File: config.mk
export PLATFORM = asap7
export DESIGN_NAME = game_sequencer
export DESIGN_NICKNAME = d
export VERILOG_FILES = /design/src/rtl/game_pkg.sv /design/src/rtl/jump_ctrl.sv /design/src/rtl/game_sequencer.sv
export SDC_FILE = /design/constraint.sdc
export NUM_CORES = 1
export LEC_CHECK = 0
export BUFFER_PORTS_ARGS = -buffer_cell BUFx2_ASAP7_75t_R
export CAP_MARGIN = 20
export CORE_MARGIN = 2
export CORE_UTILIZATION = 30
export CORNER = BC
export DETAILED_ROUTE_END_ITERATION = 6
export GPL_TIMING_DRIVEN = 0
export PLACE_DENSITY = 0.58
export SYNTH_ARGS = -nofsm -noshare
export SYNTH_HDL_FRONTEND = slang
export SYNTH_HIERARCHICAL = 1
export SYNTH_MINIMUM_KEEP_SIZE = 0
export SYNTH_SLANG_ARGS = --single-unit
File: constraint.sdc
# times in ps, capacitances in fF
create_clock -name clk -period 390 [get_ports clk]
set_input_delay 78 -clock clk [delete_from_list [all_inputs] [get_ports clk]]
set_output_delay 78 -clock clk [all_outputs]
set_load 0.5 [all_outputs]
File: src/rtl/game_pkg.sv
// Shared types and default constants for the obstacle-game controller.
package game_pkg;

   typedef enum logic [1:0] {
      MENU = 2'd0,
      PLAY = 2'd1,
      WON  = 2'd2,
      LOST = 2'd3
   } game_state_e;

   typedef enum logic [1:0] {
      GROUND = 2'd0,
      RISE   = 2'd1,
      FALL   = 2'd2
   } jump_state_e;

   localparam int DEF_LEVEL_TICKS = 200;
   localparam int DEF_JUMP_HEIGHT = 60;
   localparam int DEF_RISE_STEP   = 4;
   localparam int DEF_FALL_STEP   = 4;
   localparam int DEF_HOLD_TICKS  = 120;

   localparam int DIST_W  = 10;
   localparam int ARITH_W = 11;

endpackage

File: src/rtl/jump_ctrl.sv
// Player jump arc: GROUND -> RISE -> FALL -> GROUND, advancing one step per
// game tick while the game is in PLAY. Owns the distance register.
module jump_ctrl
   import game_pkg::*;
#(
   parameter int JUMP_HEIGHT = DEF_JUMP_HEIGHT,
   parameter int RISE_STEP   = DEF_RISE_STEP,
   parameter int FALL_STEP   = DEF_FALL_STEP
) (
   input  logic       clk,
   input  logic       reset,
   input  logic       tick,
   input  logic       enable,
   input  logic       clear,
   input  logic       jump_edge,
   output logic [9:0] distance,
   output logic       jump_busy
);

   localparam logic [ARITH_W-1:0] PEAK11 = ARITH_W'(JUMP_HEIGHT);
   localparam logic [ARITH_W-1:0] RISE11 = ARITH_W'(RISE_STEP);
   localparam logic [ARITH_W-1:0] FALL11 = ARITH_W'(FALL_STEP);
   localparam logic [DIST_W-1:0]  PEAK10 = PEAK11[10] ? 10'h3FF : PEAK11[9:0];

   jump_state_e       jst_q, jst_d;
   logic [DIST_W-1:0] dist_q, dist_d;

   // Rise step saturated at the peak, then clamped into the 10-bit output range.
   function automatic logic [DIST_W-1:0] rise_sat(input logic [DIST_W-1:0] d);
      logic [ARITH_W-1:0] sum;
      logic [ARITH_W-1:0] lim;
      sum = {1'b0, d} + RISE11;
      lim = (sum >= PEAK11) ? PEAK11 : sum;
      return lim[10] ? 10'h3FF : lim[9:0];
   endfunction

   // Fall step floored at ground level.
   function automatic logic [DIST_W-1:0] fall_sat(input logic [DIST_W-1:0] d);
      logic [ARITH_W-1:0] diff;
      if ({1'b0, d} <= FALL11) begin
         return '0;
      end
      diff = {1'b0, d} - FALL11;
      return diff[9:0];
   endfunction

   // Next jump state and height; a clear or leaving PLAY pins the player to the ground.
   always_comb begin
      jst_d  = jst_q;
      dist_d = dist_q;
      if (clear || (tick && !enable)) begin
         jst_d  = GROUND;
         dist_d = '0;
      end else if (tick) begin
         case (jst_q)
            GROUND: begin
               if (jump_edge) begin
                  jst_d = RISE;
               end
            end
            RISE: begin
               dist_d = rise_sat(dist_q);
               if (dist_d == PEAK10) begin
                  jst_d = FALL;
               end
            end
            FALL: begin
               dist_d = fall_sat(dist_q);
               if (dist_d == '0) begin
                  jst_d = GROUND;
               end
            end
            default: begin
               jst_d  = GROUND;
               dist_d = '0;
            end
         endcase
      end
   end

   // Jump state and height registers.
   always_ff @(posedge clk or posedge reset) begin
      if (reset) begin
         jst_q  <= GROUND;
         dist_q <= '0;
      end else begin
         jst_q  <= jst_d;
         dist_q <= dist_d;
      end
   end

   assign distance  = dist_q;
   assign jump_busy = (jst_q == RISE) || (jst_q == FALL);

endmodule

File: src/rtl/game_sequencer.sv
// Gameplay controller: MENU / PLAY / WON / LOST phases, level and hold timers,
// win counter and button edge detection. All progress is gated by the game tick.
module game_sequencer
   import game_pkg::*;
#(
   parameter int LEVEL_TICKS = DEF_LEVEL_TICKS,
   parameter int JUMP_HEIGHT = DEF_JUMP_HEIGHT,
   parameter int RISE_STEP   = DEF_RISE_STEP,
   parameter int FALL_STEP   = DEF_FALL_STEP,
   parameter int HOLD_TICKS  = DEF_HOLD_TICKS
) (
   input  logic       clk,
   input  logic       reset,
   input  logic       tick,
   input  logic       start_btn,
   input  logic       jump_btn,
   input  logic       collision,
   output logic       menu_screen,
   output logic       player_won,
   output logic       player_lost,
   output logic [9:0] distance,
   output logic       jump_busy,
   output logic [7:0] wins
);

   localparam int LVL_W  = (LEVEL_TICKS > 1) ? $clog2(LEVEL_TICKS) : 1;
   localparam int HOLD_W = (HOLD_TICKS > 1) ? $clog2(HOLD_TICKS) : 1;
   localparam logic [LVL_W-1:0]  LVL_LAST  = LVL_W'(LEVEL_TICKS - 1);
   localparam logic [HOLD_W-1:0] HOLD_LAST = HOLD_W'(HOLD_TICKS - 1);

   game_state_e       state_q, state_d;
   logic [LVL_W-1:0]  level_cnt_q, level_cnt_d;
   logic [HOLD_W-1:0] hold_cnt_q, hold_cnt_d;
   logic [7:0]        wins_q, wins_d;
   logic              start_prev_q, start_prev_d;
   logic              jump_prev_q, jump_prev_d;

   logic start_edge;
   logic jump_edge;
   logic jump_enable;
   logic jump_clear;

   function automatic logic [7:0] sat_inc8(input logic [7:0] v);
      return (v == 8'hFF) ? v : v + 8'd1;
   endfunction

   assign start_edge  = tick && start_btn && !start_prev_q;
   assign jump_edge   = tick && jump_btn && !jump_prev_q;
   assign jump_enable = (state_q == PLAY);
   // Any phase change restarts the jump from the ground.
   assign jump_clear  = tick && (state_d != state_q);

   // Main phase sequencing, timers and button history, all advanced on tick only.
   always_comb begin
      state_d      = state_q;
      level_cnt_d  = level_cnt_q;
      hold_cnt_d   = hold_cnt_q;
      wins_d       = wins_q;
      start_prev_d = start_prev_q;
      jump_prev_d  = jump_prev_q;
      if (tick) begin
         start_prev_d = start_btn;
         jump_prev_d  = jump_btn;
         case (state_q)
            MENU: begin
               if (start_edge) begin
                  state_d     = PLAY;
                  level_cnt_d = '0;
               end
            end
            PLAY: begin
               level_cnt_d = level_cnt_q + 1'b1;
               if (collision) begin
                  state_d = LOST;
               end else if (level_cnt_q == LVL_LAST) begin
                  state_d = WON;
                  wins_d  = sat_inc8(wins_q);
               end
            end
            WON, LOST: begin
               if ((hold_cnt_q == HOLD_LAST) || start_edge) begin
                  state_d    = MENU;
                  hold_cnt_d = '0;
               end else begin
                  hold_cnt_d = hold_cnt_q + 1'b1;
               end
            end
            default: begin
               state_d = MENU;
            end
         endcase
      end
   end

   // Control registers.
   always_ff @(posedge clk or posedge reset) begin
      if (reset) begin
         state_q      <= MENU;
         level_cnt_q  <= '0;
         hold_cnt_q   <= '0;
         wins_q       <= '0;
         start_prev_q <= 1'b0;
         jump_prev_q  <= 1'b0;
      end else begin
         state_q      <= state_d;
         level_cnt_q  <= level_cnt_d;
         hold_cnt_q   <= hold_cnt_d;
         wins_q       <= wins_d;
         start_prev_q <= start_prev_d;
         jump_prev_q  <= jump_prev_d;
      end
   end

   jump_ctrl #(
      .JUMP_HEIGHT (JUMP_HEIGHT),
      .RISE_STEP   (RISE_STEP),
      .FALL_STEP   (FALL_STEP)
   ) u_jump (
      .clk       (clk),
      .reset     (reset),
      .tick      (tick),
      .enable    (jump_enable),
      .clear     (jump_clear),
      .jump_edge (jump_edge),
      .distance  (distance),
      .jump_busy (jump_busy)
   );

   assign menu_screen = (state_q == MENU);
   assign player_won  = (state_q == WON);
   assign player_lost = (state_q == LOST);
   assign wins        = wins_q;

endmodule

After elaboration in Yosys (flattened, before gate mapping):

Cells that the tools add are included.

* add/subtract/negate cells: 5
* order comparisons: 2
* equal/unequal tests: 15
* mux-type cells: 29
* bitwise operators: 2
* reductions and logical operators: 23

Operators by type and width (count)
* two-way mux 10 bit: 8
* case mux 10 bit (3 select lines): 1
* two-way mux 2 bit: 10
* adder 8 x 1 -> 8 bit (second input constant): 2
* equality test 8 bit (second input constant): 2
* case mux 8 bit (2 select lines): 1
* case mux 2 bit (3 select lines): 2
* adder 10 x 3 -> 11 bit (second input constant): 1
* greater-or-equal comparator 11 x 6 -> 1 bit (second input constant): 1
* two-way mux 11 bit: 1
* equality test 10 x 6 -> 1 bit (second input constant): 1
* less-or-equal comparator 10 x 3 -> 1 bit (second input constant): 1
* logical NOT 10 bit: 1
* subtractor 10 x 3 -> 10 bit (second input constant): 1
* two-way mux 8 bit: 1
* adder 7 x 1 -> 7 bit (second input constant): 1
* equality test 7 bit (second input constant): 1
* two-way mux 7 bit: 1
* equality test 2 bit (second input constant): 3
* logical AND 1 bit: 6
* != test 3 x 1 -> 1 bit (second input constant): 2
* AND reduction 5 bit: 1
* equality test 2 x 1 -> 1 bit (second input constant): 2
* logical NOT 2 bit: 2
* other kinds (12): 23

* register bits: 39
* input port bits: 6

Logic depth before layout (Yosys ltp):

Gate-level depths: netlist of the first run.

* depth in word-level cells: 19
* mapped depth: 10
* mapped depth without buffers: 8

Modules after synthesis:

Netlist of the first run, hierarchy kept.

By module, submodules not included
* game_sequencer: instances 1, cells an instance 161, area an instance 23.138 um^2, sequential area each 10.235 um^2
* jump_ctrl: instances 1, cells an instance 94, area an instance 12.539 um^2, sequential area each 4.549 um^2

Worst setup path before layout of the first run:

Ideal clock, no wire load.

* path kind: input port to flip-flop
* start: input port tick
* end: register u_jump.jst_q[0]
* data arrival time: 280.1 ps
* setup slack: 94.8 ps
* cell stages on the path: 10
* buffers on the path: 2
* path through: BUFx3 NAND3x1 OA31x2 NOR2x1 AO221x1 AO21x1 OR3x1 BUFx6f AND3x4 AOI21x1

* word-level cells in the longest chain between the ends: 11
* elaborated cells on any way between the ends: 19
* those cells by class: eq/ne (4); mux (5); reduce/logical (10)

Ends and longest elaborated chain
* start, declared: RTL line game_sequencer.sv:14 `input logic tick,`
* logical AND 1 bit (2 in a row): RTL line game_sequencer.sv:47 `assign start_edge = tick && start_btn && !start_prev_q;`
* logical OR 1 bit: RTL line game_sequencer.sv:81 `if ((hold_cnt_q == HOLD_LAST) || start_edge) begin`
* two-way mux 2 bit: RTL line game_sequencer.sv:81
* case mux 2 bit (3 select lines): RTL line game_sequencer.sv:64 `case (state_q)`
* two-way mux 2 bit: RTL line game_sequencer.sv:61 `if (tick) begin`
* != test 2 bit: RTL line game_sequencer.sv:51 `assign jump_clear = tick && (state_d != state_q);`
* logical AND 1 bit *: RTL line game_sequencer.sv:51
* named net jump_clear: RTL line game_sequencer.sv:41 `logic jump_clear;`
* logical OR 1 bit *: RTL line jump_ctrl.sv:51 `if (clear || (tick && !enable)) begin`
* != test 3 x 1 -> 1 bit (no source line) (tied with other cells)
* AND reduction 4 bit (no source line)
* end signal, assigned: RTL line jump_ctrl.sv:87 `jst_q <= jst_d;`
* end, declared: RTL line jump_ctrl.sv:25 `jump_state_e jst_q, jst_d;`

Mark *: on every way through the listed nets, which the timed path passes. The rest lies on a longest branch.
A chain may end at the register's enable or synchronous reset.

Final worst setup path of the first run:

Same ends and word-level chain as after synthesis.

==> results by group, run 1 <==
Final layout
  – Final core utilization: 0.373
  – # fillers: 607
  – Area delta synth->final: 19.0%
  – Nets: 331
  – Antenna Cells: 0
  – Share of cells above drive strength 1: 0.288
  – Cell area after layout: 42.5 sq um
  – Most frequent cells in the layout: DFFASRHQNx1 (39), TIEHIx1 (39), INVx1 (36), BUFx2 (31), AO21x1 (16)

Pwr
  – Internal power: 0.000436 W
  – Sw frac: 0.399
  – Static Leak: 20.7 nW
  – Power Total: 0.000726 W
  – Maximum VDD drop: 0.00534 V
  – Seq pwr share: 0.336
  – P per Cell Area: 17,100 mW/mm^2
  – Comb power frac: 0.508
  – Switching power: 0.000290 W
  – Clock power frac: 0.156

Setup path
  – Worst setup EP type: flop
  – Register-to-Register Path Depth: 9
  – Critical Path Fanout Max: 8
  – CP startpoint kind: primary input
  – Worst Path Required: 419 ps
  – R2R setup slack: 106 ps
  – CP Class: primary input to flop
  – Critical path data arrival time: 323 ps

Job
  – MaxCap Viol Count: 0

Synth
  – Yosys warns: 33
  – Synth top area share: 0.414
  – Avg Cell Area, Syn: 0.140 sq um
  – Yosys cell types: 42
  – Yosys top cell by area: DFFASRHQNx1
  – Synth area leaders: DFFASRHQNx1 (41%), INVx1 (4.4%), AO21x1 (3.9%)
  – Mapped Area: 35.7 sq um
  – Number of synthesized register bits: 39
  – Post-synthesis sequential area ratio: 0.414
  – Post-Syn Instances: 255

Global route
  – GRT Total Usage: 0.0374
  – Overflow after GRT: 0
  – First-pass GRT wire length: 1120 microns
  – Largest net degree at the start of global routing: 28
  – Vias in the first global route: 2,358

Detailed routing
  – Wirelength per Cell: 1.71 microns
  – Vias/cell: 6.29
  – Remaining antenna violation count: 0
  – DR pass1 iterations: 4
  – Final wirelength: 691 microns
  – Initial drt markers: 109
  – Routed via count: 2,541
  – DRC viols: 0

STA
  – Finish-stage setup viols: 0
  – Fmax: 3400 MHz
  – Tcrit/Tclk final: 0.754
  – Worst-margin pin slew: 169 ps
  – Final Hold Vio Count: 0
  – Setup TNS: 0 ps
  – Final Critical Period: 294 ps
  – RSZ-0062 raised after global routing: false
  – Setup Skew: 2.82 ps
  – Pins Over Slew Limit: 0
  – Worst rel slew slack: 0.473

Placed design
  – Placer Congestion: 0.507
  – IO buf count: 26
  – Cell Area, Placed: 41.5 sq um
  – HPWL Detailed: 523 microns

Worst hold path
  – Hold WC Path Type: flop to flop
  – Hold Path Depth: 1

Clock tree
  – Post-cts resize count: 0
  – Root Buffer: BUFx4
  – Clk sinks: 39
  – Maximum root-to-sink buffer count: 2
  – Worst-Skew Late Latency: 43 ps
  – Reg clk slew, reported paths: 19 ps
  – Total CTS buffers: 5
  – Postcts setup bufs: 0
  – H-tree depth: 2
  – CTS tree: built
  – Hold_buf cts: 0

Die
  – Starting Density: 0.314
  – Die Span X: 14.9 microns
  – DIE AREA: 222 sq um
  – Die height: 14.9 microns
  – Core area: 114 sq um
  – Num rows: 39
  – Io pins: 28

Outcome
  – Status: finished clean
worst max-delay path, cell delays in order:
cell and delay (ps):
BUFx2 16, BUFx3 23, NAND3x1 19, OA31x2 33, NOR2x1 9, AO221x1 32
AO21x1 31, OR3x1 27, BUFx6f 17, AND3x4 22, AOI21x1 9
flip-flops by register name (all words and copies together), names as in the netlist:
register / cells
hold_cnt_q: 7
jump_prev_q: 1
level_cnt_q: 8
start_prev_q: 1
state_q: 2
u_jump/distance: 10
u_jump/jst_q: 2
wins: 8
synthesized netlist by cell type, drive strengths merged:
| cell type | instances |
|---|---|
| AND2 | 10 |
| AND3 | 11 |
| AND4 | 5 |
| AND5 | 3 |
| AO21 | 16 |
| AO211 | 1 |
| AO22 | 3 |
| AO221 | 3 |
| AO32 | 2 |
| AOI21 | 4 |
| AOI211 | 1 |
| AOI22 | 1 |
| BUF | 12 |
| DFFASRHQN | 39 |
| INV | 39 |
| NAND2 | 12 |
| NAND3 | 3 |
| NOR2 | 12 |
| NOR3 | 3 |
| OA21 | 11 |
| OA211 | 1 |
| OA31 | 2 |
| OAI21 | 8 |
| OAI22 | 2 |
| OR2 | 7 |
| OR3 | 13 |
| OR4 | 10 |
| OR5 | 9 |
| TIEHI | 2 |
| XNOR2 | 8 |
| XOR2 | 2 |
layer usage:
| layer | global-route usage | wire (microns) | part of all wire | vias to the layer above |
|---|---|---|---|---|
| M1 | - | - | - | 981 |
| M2 | 0.0871 | 299 | 0.43 | 1420 |
| M3 | 0.0716 | 335 | 0.48 | 119 |
| M4 | 0.0125 | 43 | 0.062 | 21 |
| M5 | 0.0108 | 13 | 0.019 | 0 |
| M6 | 0 | 0 | 0 | 0 |
| M7 | 0 | 0 | 0 | - |
metrics by stage:
| step | hold WS [ps] | setup slack (ps) | cells |
|---|---|---|---|
| floorplan | 40.8 | 94.8 | 292 |
| finish | 44.3 | 96.1 | 404 |
| detailed placement | 43.8 | 54.9 | 396 |
| global route | 45.4 | 90.5 | 404 |
| CTS | 44.1 | 98.9 | 404 |
| global placement | 43.7 | 54.9 | 396 |
path summary, 6_finish.rpt:
kind                                             start                        endpoint
max                                               tick     u_jump/jst_q[0]$_DFFE_PP0P_
min in group asynchronous                        reset  u_jump/distance[7]$_DFFE_PP0P_
max in group asynchronous                        reset             wins[5]$_DFFE_PP0P_
min                        u_jump/jst_q[0]$_DFFE_PP0P_     u_jump/jst_q[0]$_DFFE_PP0P_
max reg2reg                   start_prev_q$_DFFE_PP0P_     u_jump/jst_q[0]$_DFFE_PP0P_
min reg2reg                u_jump/jst_q[0]$_DFFE_PP0P_     u_jump/jst_q[0]$_DFFE_PP0P_
cell families after synthesis:
kind of cell	after synthesis	synth area share
AND/OR/NAND/NOR	98	0.275
AO/OA/AOI/OAI	55	0.179
buffers and inverters	51	0.0821
flip-flops	39	0.414
XOR/XNOR	10	0.0462
other	2	0.00245
power groups by stage:
stage | combinational (W) | clock, W | sequential (W)
after detailed placement | 0.000370 | 0 | 0.000247
after CTS | 0.000371 | 0.000116 | 0.000244
after global routing | 0.000388 | 0.000120 | 0.000248
after floorplan | 0.000321 | 0 | 0.000241
final | 0.000369 | 0.000113 | 0.000244
after global placement | 0.000368 | 0 | 0.000247
cell type report:
class	count	area (sq um)	share of cell area
repair buffers	26	1.90	0.0446
clock buffers	7	0.919	0.0216
tie cells	39	1.71	0.0402
clock inverters	1	0.0729	0.00172
inverters	39	1.75	0.0412
flip-flops and latches	39	14.8	0.348
plain buffers	12	1.18	0.0278
well taps	78	2.27	0.0536
multi-input cells	163	17.9	0.421
(Power assumes the default switching activity.)
==> run 2: changes to the inputs <==
--- a/config.mk
+++ b/config.mk
@@ -5,6 +5,7 @@
 export SDC_FILE = /design/constraint.sdc
 export NUM_CORES = 1
 export LEC_CHECK = 0
+export ABC_AREA = 1
 export BUFFER_PORTS_ARGS = -buffer_cell BUFx2_ASAP7_75t_R
 export CAP_MARGIN = 20
 export CORE_MARGIN = 2
@@ -12,7 +13,7 @@
 export CORNER = BC
 export DETAILED_ROUTE_END_ITERATION = 6
 export GPL_TIMING_DRIVEN = 0
-export PLACE_DENSITY = 0.58
+export PLACE_DENSITY = 0.6
 export SYNTH_ARGS = -nofsm -noshare
 export SYNTH_HDL_FRONTEND = slang
 export SYNTH_HIERARCHICAL = 1
==> constraint.sdc (replaced) <==
# times in ps, capacitances in fF
create_clock -name clk -period 250 [get_ports clk]
set_input_delay 50 -clock clk [delete_from_list [all_inputs] [get_ports clk]]
set_output_delay 50 -clock clk [all_outputs]
set_load 0.5 [all_outputs]
==> run 2 against run 1 <==
Clock-buffer cell count increased by 1. Sequential cell count did not move. Die area up 8.4%. Hold slack got worse by 24 ps. Sequential share of layout area is 5.3 points lower. Setup slack worse by 89 ps. First-iteration DRC count fell by 42%. Largest cell class unchanged.
==> results by group, run 2 <==
Global route
  – Vias in the first global route: 2,514
  – First-pass GRT wire length: 1170 microns
  – Overflow after GRT: 0
  – GRT Total Usage: 0.0363
  – Largest net degree at the start of global routing: 28

Final layout
  – Max FFs per register: 10
  – Multi-input logic area: 21.7 sq um
  – # fillers: 641
  – Nets: 407
  – Final cell count without fillers: 486
  – Share of cells above drive strength 1: 0.366
  – Sequential cell area: 14.8 sq um
  – Final core utilization: 0.385
  – Area delta synth->final: 25.7%
  – Antenna Cells: 0
  – Most frequent cells in the layout: DFFASRHQNx1 (39), TIEHIx1 (39), INVx1 (38), NAND2x1 (35), NOR2x1 (35)

Setup path
  – R2r endpoint: u_jump/jst_q[0]$_DFFE_PP0P_
  – CP max stage delay: 51 ps
  – Register-to-Register Path Depth: 13
  – Worst Path Required: 278 ps
  – R2R Path Start: hold_cnt_q[0]$_DFFE_PP0P_
  – Worst setup EP type: flop
  – Most common cell on crit path: NOR2x2
  – Critical path data arrival time: 271 ps
  – CP Cell Sequence: NOR2x2 > NAND2x2 > NOR2x2 > AOI21x1 > NOR2x2 > INVx3 > NAND3x2 > AOI21x1 > AND2x4 > NAND2x2 > NAND2x1 > NOR2x1 > NOR2x1
  – CP startpoint kind: flop
  – Slowest-stage cell, CP: DFFASRHQNx1
  – CP Class: flop to flop
  – Critical Path Fanout Max: 4
  – CP Launch Point: hold_cnt_q[0]$_DFFE_PP0P_
  – R2R setup slack: 7 ps
  – Critical path endpoint: u_jump/jst_q[0]$_DFFE_PP0P_

Die
  – Core area: 130 sq um
  – Starting Density: 0.307
  – Die height: 15.5 microns
  – Num rows: 42
  – Die Span X: 15.5 microns
  – Io pins: 28
  – DIE AREA: 241 sq um

STA
  – Fmax: 4110 MHz
  – Final Hold Vio Count: 0
  – Worst-margin pin slew: 170 ps
  – Setup Skew: 2.62 ps
  – Tcrit/Tclk final: 0.972
  – RSZ-0062 raised after global routing: true
  – Finish-stage setup viols: 0
  – Worst rel slew slack: 0.468
  – Setup TNS: 0 ps
  – Final Critical Period: 243 ps
  – Pins Over Slew Limit: 0

Placed design
  – HPWL Detailed: 540 microns
  – IO buf count: 27
  – Placer Congestion: 0.520
  – Placed cells: 445

Pwr
  – Internal power: 0.000710 W
  – P per Cell Area: 25,400 mW/mm^2
  – Comb power frac: 0.594
  – Static Leak: 27.2 nW
  – Clock power frac: 0.131
  – Sw frac: 0.441
  – Switching power: 0.000560 W
  – Seq pwr share: 0.274
  – Maximum VDD drop: 0.00473 V

Synth
  – Post-synth ARST share: 1.00
  – Xor and xnor area share after synthesis: 0.0326
  – Post-synthesis sequential area ratio: 0.371
  – Largest family of logic cells by synthesized area: simple AND/OR/NAND/NOR gates
  – Post-Syn Instances: 297
  – Area fraction in compound gates after synthesis: 0.172
  – Count leader, synth: INVx1
  – Yosys warns: 33
  – Simple-Gate Fraction of Synth Area: 0.334
  – Synth top area share: 0.371
  – Post-synth top cells: INVx1 (41), DFFASRHQNx1 (39), NAND2x1 (36)
  – Number of synthesized register bits: 39
  – Avg Cell Area, Syn: 0.134 sq um
  – Yosys cell types: 34
  – Synth area leaders: DFFASRHQNx1 (37%), NAND2x1 (7.9%), NOR2x1 (7.7%)
  – Yosys top cell by area: DFFASRHQNx1
  – Adder-Cell Fraction of Synth Area: 0
  – Mapped Area: 39.8 sq um
  – Top_reg_cell synth: DFFASRHQNx1

Clock tree
  – Root Buffer: BUFx4
  – Hold_buf cts: 0
  – Worst-Skew Late Latency: 42 ps
  – Total CTS buffers: 5
  – CTS tree: built
  – H-tree depth: 2
  – Maximum root-to-sink buffer count: 2
  – Reg clk slew, reported paths: 17 ps
  – Clk sinks: 39

Detailed routing
  – Final wirelength: 709 microns
  – Routed via count: 2,673
  – DR pass1 iterations: 4
  – Remaining antenna violation count: 0
  – Initial drt markers: 63
  – Vias/cell: 5.50
  – DRC viols: 0
  – Wirelength per Cell: 1.46 microns

Outcome
  – Status: finished clean

Job
  – MaxCap Viol Count: 0

Worst hold path
  – Hold WC Path Type: primary input to flop
==> run 2: routing by layer <==
layer	wire (microns)	track usage
M3	368	0.0734
M6	0	0
M2	274	0.0789
M5	19	0.0112
M7	0	0
M4	46	0.0130
==> run 2: critical path: cells and delay by family, from the launching register on <==
kind,cells,cell delay (ps)
AND/OR/NAND/NOR,10,133
buffers and inverters,1,10
flip-flops,1,51
AO/OA/AOI/OAI,2,30
==> run 2: repair_timing <==
action	in CTS	in global routing
pin swaps	4	8
resized for setup	0	4
setup buffers	11	22
endpoints found under the setup margin	12	11
==> run 2: how the worst min path moves through the flow <==
stage | from | end | slack [ps] | depth (start not counted)
final | jump_btn | jump_prev_q$_DFFE_PP0P_ | 21 | 2
after global routing | start_btn | start_prev_q$_DFFE_PP0P_ | 18 | 2
after CTS | jump_btn | jump_prev_q$_DFFE_PP0P_ | 20 | 2
after detailed placement | level_cnt_q[2]$_DFFE_PP0P_ | level_cnt_q[2]$_DFFE_PP0P_ | 42 | 1
after global placement | level_cnt_q[2]$_DFFE_PP0P_ | level_cnt_q[2]$_DFFE_PP0P_ | 42 | 1
after floorplan | level_cnt_q[2]$_DFFE_PP0P_ | level_cnt_q[2]$_DFFE_PP0P_ | 41 | 1
==> run 2: logic make-up (layout without fill, tap and decap cells) <==
kind of cell	count (synthesis)	after routing
other cells	2	39
buf+inv	63	131
compound gates	62	62
flops	39	39
simple gates	123	123
xor+xnor	8	8
==> run 2: cell type report <==
cell class	count	share of cell area
tie	39	0.0341
timing repair buffer	60	0.0982
clock buffer	8	0.0186
buffer	4	0.0105
inverter	59	0.0603
multi-input combinational	193	0.434
tap	84	0.0490
sequential	39	0.295
==> run 2: through the flow <==
stage,hold slack (ps),worst slack [ps],power [W],area (sq um)
floorplan,40.5,-18.3,0.000916,41.6
global placement,41.6,-58.3,0.000998,46.0
detailed placement,42.0,-58.1,0.00100,46.0
CTS,19.7,0.386,0.00121,47.9
global route,18.5,-4.21,0.00133,50.0
finish,20.7,6.90,0.00127,50.0
==> run 2: power groups by stage <==
stage / combinational (W) / sequential, W / clock (W)
floorplan: 0.000556 / 0.000359 / 0
CTS: 0.000687 / 0.000349 / 0.000171
detailed placement: 0.000637 / 0.000366 / 0
finish: 0.000755 / 0.000348 / 0.000167
global placement: 0.000633 / 0.000365 / 0
global route: 0.000797 / 0.000353 / 0.000176
==> run 3: changes to the inputs <==
--- a/config.mk
+++ b/config.mk
@@ -5,15 +5,16 @@
 export SDC_FILE = /design/constraint.sdc
 export NUM_CORES = 1
 export LEC_CHECK = 0
-export ABC_AREA = 1
 export BUFFER_PORTS_ARGS = -buffer_cell BUFx2_ASAP7_75t_R
 export CAP_MARGIN = 20
+export CELL_PAD_IN_SITES_DETAIL_PLACEMENT = 1
+export CELL_PAD_IN_SITES_GLOBAL_PLACEMENT = 2
 export CORE_MARGIN = 2
 export CORE_UTILIZATION = 30
 export CORNER = BC
 export DETAILED_ROUTE_END_ITERATION = 6
 export GPL_TIMING_DRIVEN = 0
-export PLACE_DENSITY = 0.6
+export PLACE_DENSITY = 0.77
 export SYNTH_ARGS = -nofsm -noshare
 export SYNTH_HDL_FRONTEND = slang
 export SYNTH_HIERARCHICAL = 1
==> run 3 against run 2 <==
Routed wire length is 7.6% higher. Critical path depth is 4 lower. Clock-buffer cell count is 1 lower. Fmax is 2.6% lower. Clock skew is 0.36 ps higher. Non-clock buffer count is 15 lower. Register-to-register slack worse by 6 ps. Global-route usage is 0.45 points higher. Clock power is 6% higher. Highest routed layer unchanged.
==> results by group, run 3 (synthesis results as in run 1) <==
Global route
  – First-pass GRT wire length: 1220 microns
  – GRT Total Usage: 0.0408
  – Overflow after GRT: 0
  – Vias in the first global route: 2,469
  – Largest net degree at the start of global routing: 28

Detailed routing
  – Wirelength per Cell: 1.84 microns
  – Final wirelength: 763 microns
  – Routed via count: 2,568
  – Remaining antenna violation count: 0
  – Initial drt markers: 70
  – Vias/cell: 6.19
  – DR pass1 iterations: 3
  – DRC viols: 0

Setup path
  – Worst setup EP type: flop
  – CP Class: flop to flop
  – CP max stage delay: 49 ps
  – Critical path data arrival time: 280 ps
  – Worst Path Required: 281 ps
  – Critical Path Fanout Max: 9
  – Slowest-stage cell, CP: DFFASRHQNx1
  – CP Cell Sequence: INVx2 > OR5x1 > BUFx6f > OAI21x1 > AO221x2 > AO21x1 > AND5x2 > XNOR2x2 > AND2x2
  – Cell family with the largest share of critical-path delay: simple AND/OR/NAND/NOR gates
  – R2R setup slack: 0.4 ps
  – CP startpoint kind: flop
  – Crit path buffers/inverters: 2

Final layout
  – Final core utilization: 0.387
  – Max FFs per register: 10
  – Most frequent cells in the layout: DFFASRHQNx1 (39), TIEHIx1 (39), INVx1 (35), BUFx2 (30), AO21x1 (15)
  – Nets: 342
  – Area delta synth->final: 23.4%
  – Share of cells above drive strength 1: 0.335
  – Final cell count without fillers: 415
  – Antenna Cells: 0

Placed design
  – HPWL Detailed: 560 microns
  – IO buf count: 26
  – Placer Congestion: 0.535
  – Placed cells: 396
  – Dpl ws: -45.1 ps

STA
  – Worst rel slew slack: 0.457
  – RSZ-0062 raised after global routing: true
  – Pins Over Slew Limit: 0
  – Tcrit/Tclk final: 0.998
  – Finish-stage setup viols: 0
  – Fmax: 4010 MHz
  – Final Critical Period: 250 ps
  – Setup TNS: 0 ps
  – Worst-margin pin slew: 174 ps
  – Final worst slack: 0.426 ps
  – Final Hold Vio Count: 0
  – Setup Skew: 2.98 ps

Clock tree
  – H-tree depth: 2
  – Root Buffer: BUFx4
  – CTS tree: built
  – Worst-Skew Late Latency: 43 ps
  – Hold_buf cts: 0
  – Maximum root-to-sink buffer count: 2
  – Reg clk slew, reported paths: 19 ps
  – Clk sinks: 39
  – Total CTS buffers: 5

Outcome
  – Status: finished clean

Pwr
  – P per Cell Area: 27,000 mW/mm^2
  – Static Leak: 22.3 nW
  – Maximum VDD drop: 0.00810 V

Worst hold path
  – Hold WC Path Type: primary input to asynchronous set/reset pin

Die
  – Starting Density: 0.314
  – Core area: 114 sq um
  – Num rows: 39
  – Die Span X: 14.9 microns
  – Io pins: 28
  – Die height: 14.9 microns
  – DIE AREA: 222 sq um

Job
  – MaxCap Viol Count: 0
-- run 3: path summary, 6_finish.rpt --
| kind | cells past startpoint | start | to |
|---|---|---|---|
| worst min-delay path | 2 | reset | u_jump/distance[6]$_DFFE_PP0P_ |
| max in group asynchronous | 2 | reset | level_cnt_q[6]$_DFFE_PP0P_ |
| worst max-delay path | 9 | level_cnt_q[4]$_DFFE_PP0P_ | u_jump/distance[8]$_DFFE_PP0P_ |
| worst min register to register | 1 | u_jump/distance[0]$_DFFE_PP0P_ | u_jump/distance[0]$_DFFE_PP0P_ |
| worst max register to register | 9 | level_cnt_q[4]$_DFFE_PP0P_ | u_jump/distance[8]$_DFFE_PP0P_ |
| min in group clk | 2 | jump_btn | jump_prev_q$_DFFE_PP0P_ |
-- run 3: metal layers --
metal | GRT usage | part of all wire | wire length (microns) | vias to the layer above
M1 | - | - | - | 1000
M2 | 0.0950 | 0.43 | 328 | 1480
M3 | 0.0818 | 0.51 | 387 | 65
M4 | 0.0129 | 0.042 | 32 | 23
M5 | 0.00817 | 0.018 | 14 | 0
M6 | 0 | 0 | 0 | 0
M7 | 0 | 0 | 0 | -
-- run 3: worst register-to-register path: stages (launching register included) --
cell         delay (ps)
DFFASRHQNx1          49
INVx2                 8
OR5x1                35
BUFx6f               17
OAI21x1              13
AO221x2              28
AO21x1               19
AND5x2               34
XNOR2x2              23
AND2x2               14
-- run 3: area by class of cell --
type	count	area (sq um)
inverters	39	1.76
flip-flops and latches	39	14.8
clock inverters	1	0.0729
fillers	711	69.7
repair buffers	37	2.86
clock buffers	7	0.919
tie cells	39	1.71
plain buffers	12	1.31
multi-input cells	163	18.3
well taps	78	2.27
-- run 3: metrics by stage --
step | total power, W | cell area (sq um) | hold WS, ps
2_1_floorplan | 0.000882 | 37.6 | 40.8
3_3_place_gp | 0.000966 | 41.7 | 42.5
3_5_place_dp | 0.000972 | 41.7 | 42.6
4_1_cts | 0.00119 | 43.9 | 21.0
5_1_grt | 0.00124 | 44.0 | 20.5
6_report | 0.00119 | 44.0 | 21.9
-- run 3: power breakdown --
group / switching [W] / internal (W)
registers: 0.0000645 / 0.000301
logic: 0.000325 / 0.000320
clock network: 0.0000822 / 0.0000949
-- run 3: what timing repair did --
| action | CTS | global route |
|---|---|---|
| endpoints found under the setup margin | 12 | 9 |
| resized for setup | 7 | 0 |
| setup buffers | 9 | 2 |
| pin swaps | 3 | 0 |
